[src/rtl/ras.sv]
// -----------------------------------------------------------------------------
// ras -- return address stack for the fetch-stage branch predictor.
//
// A circular stack of predicted return targets. Calls push a return address
// and returns pop it. The top index and valid count are exported so fetch can
// checkpoint them, and they can be restored after a mispredict. Restore only
// rewinds the pointer and count; entry contents are left as they are.
//
// Ports:
//   CLK                  in   clock, all state changes on the rising edge
//   nRST                 in   synchronous active-low reset
//   ras_push_valid_in    in   call seen in fetch: push ras_push_target_in
//   ras_push_target_in   in   return address to push (PC[31:1])
//   ras_pop_valid_in     in   return seen in fetch: pop the top entry
//   ras_restore_valid_in in   mispredict: reload index/count from checkpoint
//   ras_restore_index_in in   checkpointed top index
//   ras_restore_count_in in   checkpointed count (0..RAS_ENTRIES)
//   ras_ret_target_out   out  entry at the top index (combinational read)
//   ras_empty_out        out  count is zero
//   ras_index_out        out  current top index
//   ras_count_out        out  current valid entry count
// -----------------------------------------------------------------------------
module ras #(
    parameter int RAS_ENTRIES      = 8,
    parameter int RAS_INDEX_WIDTH  = $clog2(RAS_ENTRIES),
    parameter int RAS_TARGET_WIDTH = 31
) (
    input  logic                        CLK,
    input  logic                        nRST,
    input  logic                        ras_push_valid_in,
    input  logic [RAS_TARGET_WIDTH-1:0] ras_push_target_in,
    input  logic                        ras_pop_valid_in,
    output logic [RAS_TARGET_WIDTH-1:0] ras_ret_target_out,
    output logic                        ras_empty_out,
    output logic [RAS_INDEX_WIDTH-1:0]  ras_index_out,
    output logic [RAS_INDEX_WIDTH:0]    ras_count_out,
    input  logic                        ras_restore_valid_in,
    input  logic [RAS_INDEX_WIDTH-1:0]  ras_restore_index_in,
    input  logic [RAS_INDEX_WIDTH:0]    ras_restore_count_in
);

    localparam int CW = RAS_INDEX_WIDTH + 1;
    localparam logic [RAS_INDEX_WIDTH-1:0] LAST_IDX  = RAS_INDEX_WIDTH'(RAS_ENTRIES - 1);
    localparam logic [CW-1:0]              FULL_CNT  = CW'(RAS_ENTRIES);

    logic [RAS_TARGET_WIDTH-1:0] entries_r [RAS_ENTRIES];
    logic [RAS_INDEX_WIDTH-1:0]  index_r;
    logic [CW-1:0]               count_r;

    logic [RAS_INDEX_WIDTH-1:0]  index_inc_s;
    logic [RAS_INDEX_WIDTH-1:0]  index_dec_s;
    logic [RAS_INDEX_WIDTH-1:0]  index_nxt_s;
    logic [CW-1:0]               count_nxt_s;
    logic                        wr_en_s;
    logic [RAS_INDEX_WIDTH-1:0]  wr_addr_s;
    logic                        not_empty_s;

    // Neighbour indices with explicit wrap so non-power-of-two depths also work.
    always_comb begin
        if (index_r == LAST_IDX) begin
            index_inc_s = {RAS_INDEX_WIDTH{1'b0}};
        end else begin
            index_inc_s = index_r + RAS_INDEX_WIDTH'(1);
        end
        if (index_r == {RAS_INDEX_WIDTH{1'b0}}) begin
            index_dec_s = LAST_IDX;
        end else begin
            index_dec_s = index_r - RAS_INDEX_WIDTH'(1);
        end
    end

    assign not_empty_s = (count_r != {CW{1'b0}});

    // Next-state selection in priority order: restore, push+pop, push, pop.
    always_comb begin
        index_nxt_s = index_r;
        count_nxt_s = count_r;
        wr_en_s     = 1'b0;
        wr_addr_s   = index_r;
        if (ras_restore_valid_in) begin
            index_nxt_s = ras_restore_index_in;
            count_nxt_s = ras_restore_count_in;
        end else if (ras_push_valid_in && ras_pop_valid_in && not_empty_s) begin
            // Return immediately followed by a call: replace the top in place.
            wr_en_s   = 1'b1;
            wr_addr_s = index_r;
        end else if (ras_push_valid_in) begin
            // When full, the advance lands on the oldest entry and overwrites it.
            index_nxt_s = index_inc_s;
            wr_en_s     = 1'b1;
            wr_addr_s   = index_inc_s;
            if (count_r == FULL_CNT) begin
                count_nxt_s = count_r;
            end else begin
                count_nxt_s = count_r + CW'(1);
            end
        end else if (ras_pop_valid_in && not_empty_s) begin
            index_nxt_s = index_dec_s;
            count_nxt_s = count_r - CW'(1);
        end else begin
            index_nxt_s = index_r;
            count_nxt_s = count_r;
        end
    end

    // State registers; reset clears the whole stack and wins over any request.
    always_ff @(posedge CLK) begin
        if (!nRST) begin
            index_r <= {RAS_INDEX_WIDTH{1'b0}};
            count_r <= {CW{1'b0}};
            for (int i = 0; i < RAS_ENTRIES; i++) begin
                entries_r[i] <= {RAS_TARGET_WIDTH{1'b0}};
            end
        end else begin
            index_r <= index_nxt_s;
            count_r <= count_nxt_s;
            if (wr_en_s) begin
                entries_r[wr_addr_s] <= ras_push_target_in;
            end
        end
    end

    assign ras_ret_target_out = entries_r[index_r];
    assign ras_empty_out      = ~not_empty_s;
    assign ras_index_out      = index_r;
    assign ras_count_out      = count_r;

endmodule
[config.mk]
export PLATFORM = ihp-sg13g2
export DESIGN_NAME = ras
export DESIGN_NICKNAME = d
export VERILOG_FILES = /design/src/rtl/ras.sv
export SDC_FILE = /design/constraint.sdc
export NUM_CORES = 1
export LEC_CHECK = 0
export ABC_AREA = 1
export ABC_CLOCK_PERIOD_IN_PS = 3150
export BUFFER_PORTS_ARGS = -buffer_cell sg13g2_buf_1
export CAP_MARGIN = 5
export CORE_MARGIN = 17
export CORE_UTILIZATION = 55
export DETAILED_ROUTE_END_ITERATION = 8
export GPL_TIMING_DRIVEN = 0
export PLACE_DENSITY = 0.75
export SETUP_SLACK_MARGIN = 0.4
export SLEW_MARGIN = 20
export SYNTH_ARGS = -nofsm -noshare
export SYNTH_HDL_FRONTEND = slang
export SYNTH_SLANG_ARGS = --single-unit
[constraint.sdc]
create_clock -name CLK -period 3.15 [get_ports CLK]
set_clock_uncertainty 0.15 [all_clocks]
set_input_delay 0 -clock CLK [delete_from_list [all_inputs] [get_ports CLK]]
set_output_delay 0 -clock CLK [all_outputs]
set_load 0.005 [all_outputs]
==> summary.md <==
| Metric | Value |
|---|---|
| MaxCap Viol Count | `0` |
| Sequential fraction of the synthesis area | `approximately half` |
| Clock sinks | `258` |
| Vias per cell | `between 6 and 7` |
| Clk Latency, worst-skew pair | `between 300 and 400 ps` |
| Setup TNS | `0 ps` |
| WP data required | `approximately 3000 ps` |
| Die width | `roughly 250 um` |
| CTS tree | `done` |
| Worst slew pin tran | `approximately 320 ps` |
| DRC viols | `0` |
| Clock Tree Root | `buf_8` |
| DR pass1 iterations | `4` |
| H-tree depth | `3` |
| Number of global-route vias before repair | `roughly 13,000` |
| Post-synth cell types | `26` |
| Area delta synth->final | `23.9%` |
| Initial antenna violation count | `0` |
| Complex-gate fraction of the synthesized area | `9.66%` |
| DR iter-0 viols | `982` |
| Peak supply drop | `about 0.0094 V` |
| First-pass GRT wire length | `around 94 mm` |
| Pwr Density | `about 270 nW/um^2` |
| Main combinational cell family by area after synthesis | `simple AND/OR/NAND/NOR gates` |
| Die H | `between 200 and 250 um` |
| Detail Route Antenna Nets | `0` |
| Fillers | `approximately 2,200` |
| Max_slew headroom | `87.1%` |
| Simple-Gate Fraction of Synth Area | `roughly 29%` |
| Vias | `around 13,000` |
| Max-fanout violation count | `0` |
| Total Routing Usage GR | `13.2%` |
| Final WL | `62.0 mm` |
| Share of cells above drive strength 1 | `under 10%` |
| Setup crit end kind | `output pin` |
| Critical-path maximum fanout | `8` |
| Pins Over Slew Limit | `0` |
| Yosys top cell area share | `50.3%` |
| Unrepaired setup endpoints after global routing | `false` |
| Area contributors post-synth | `dfrbpq_1 (50%), nand3_1 (14%), nand2_1 (12%), o21ai_1 (6.9%), buf_1 (3.0%)` |
| Post-synthesis mux area share | `2.24%` |
| Post-synth top area cell | `dfrbpq_1` |
| Mean area per synthesized cell | `14.8 sq um` |
| Row count | `56` |
| Commonest cells after routing, fill and taps aside | `nand2_1 (400), nand3_1 (384), buf_1 (289), dfrbpq_1 (258), tiehi (258)` |
| Yosys reg bits | `approximately 260` |
| Achievable frequency | `0.405 GHz` |
| Layout Nets | `2,269` |
| P_leak | `between 1000 and 1500 nW` |
| Die ar. | `~61,000 sq um` |
| Status | `complete, no violations` |
| Final setup fails | `0` |
| Synthesized cell area | `about 25,000 sq um` |
| CP Launch Type | `flop` |
| Cells after synthesis | `1,696` |
| Yosys warning total | `1` |
| Commonest non-fill, non-tap cell in the layout | `nand2_1` |
| FF+latch area | `~13,000 sq um` |
| TAP cells | `0` |
| Largest net degree at the start of global routing | `9` |
| CTS max path bufs | `3` |
| Grt total ovfl | `0` |
| Diodes inserted | `0` |
| Min cycle time layout | `2470 ps` |
| Total Power | `8.50 mW` |
| Drt wl/cell | `roughly 28 um` |
| Port buffer count | `48` |
| Initial Utilization | `between 50 and 60%` |
| Critical path arrival | `around 2300 ps` |
| Core area | `45,100 sq um` |
| Setup WS post-layout | `about 680 ps` |
| Final Cycle Share | `around 80%` |
| Final Hold Fails | `0` |
| XOR/XNOR Fraction of Synth Area | `less than 1%` |
| Clock slew at reported path FFs | `approximately 30 ps` |
| Area of the multi-input gates | `between 10,000 and 15,000 sq um` |
| Post-DP HPWL | `between 40 and 50 mm` |
| Worst Path Class, Setup | `flop to output pin` |
| Post-place setup slack | `approximately 950 ps` |
| Resized cells post-CTS | `0` |
| Io pins | `a little over 80` |
| Hold slack | `about 90 ps` |
| HP Class | `input pin to flop` |
| CTS Buf Count | `42` |
| GP Congestion | `about 0.50` |
-- cell type report --
class | instances | share of cell area [%]
multi-input combinational | 1184 | 33.0
inverter | 80 | 1.46
tie | 258 | 6.02
timing repair buffer | 229 | 6.62
clock buffer | 50 | 6.66
buffer | 173 | 5.61
sequential | 258 | 40.6
-- stage by stage --
stage / std cells / util [%] / instance area (sq um)
final: 2232 / 69.0 / 31100
after global routing: 2232 / 69.0 / 31100
after CTS: 2232 / 69.0 / 31100
after detailed placement: 2138 / 62.8 / 28300
after global placement: 2001 / 60.6 / 27300
after floorplan: 1953 / - / 27000
-- repair_timing --
action,4_1_cts,5_1_grt
endpoints found under the hold margin,258,0
setup buffers,0,0
hold buffers,44,0
-- where the power goes --
| group | internal [mW] | total (mW) | switching, mW |
|---|---|---|---|
| clock network | 2.09 | 3.12 | 1.03 |
| logic | 0.276 | 0.810 | 0.534 |
| registers | 4.54 | 4.57 | 0.0292 |
| total | 6.91 | 8.50 | 1.59 |
-- metal layers --
layer / vias to the layer above / global-route usage (%) / wire (um)
Metal5: - / 0.00563 / 92
Metal4: 10 / 0.780 / 4060
Metal2: 6185 / 33.0 / 31000
Metal3: 583 / 20.5 / 26800
Metal1: 6637 / - / -
-- critical path: stages (launching register included) --
cell      delay (ps)
dfrbpq_1         160
buf_1            100
buf_1            230
inv_1            180
buf_2            140
buf_1            190
buf_1            210
buf_1            250
o21ai_1          100
o21ai_1          170
mux2_1           170
buf_1             90
-- cell usage after synthesis --
cell type  number
o21ai_1       191
nor2_1         69
nand2_1       400
a221oi_1        1
nor2_2          9
nand4_1         1
xnor2_1         4
inv_4           3
dfrbpq_1      258
xor2_1          2
nor2b_2         1
nand2_2        15
a21oi_1        71
nor2b_1         1
buf_2          37
inv_1          75
nand3_1       384
buf_8          21
tiehi           1
buf_1         104
a21oi_2         1
buf_4          11
a22oi_1         2
inv_2           2
nand2b_2        1
mux2_1         31
-- flip-flops by register name (all words and copies together), names as in the netlist, named ones only --
| name | cells |
|---|---|
| ras_index_out | 3 |
| entries_r | 248 |
| ras_count_out | 4 |
-- kinds of logic after synthesis --
kind of cell | after synthesis
XOR/XNOR | 6
AO/OA/AOI/OAI | 266
flip-flops | 258
AND/OR/NAND/NOR | 881
multiplexers | 31
buffers and inverters | 253
other | 1
-- path summary, 6_finish.rpt --
path | startpoint | slack [ps] | cells past startpoint | to
max reg2reg | ras_count_out[0] | 950 | 15 | entries_r[7][29]
max | flop | 680 | 11 | ras_ret_target_out[30]
min | ras_restore_valid_in | 90 | 6 | ras_count_out[3]
min reg2reg | entries_r[3][0] | 140 | 2 | entries_r[3][0]
No activity file was read; power rests on OpenSTA's default activity.
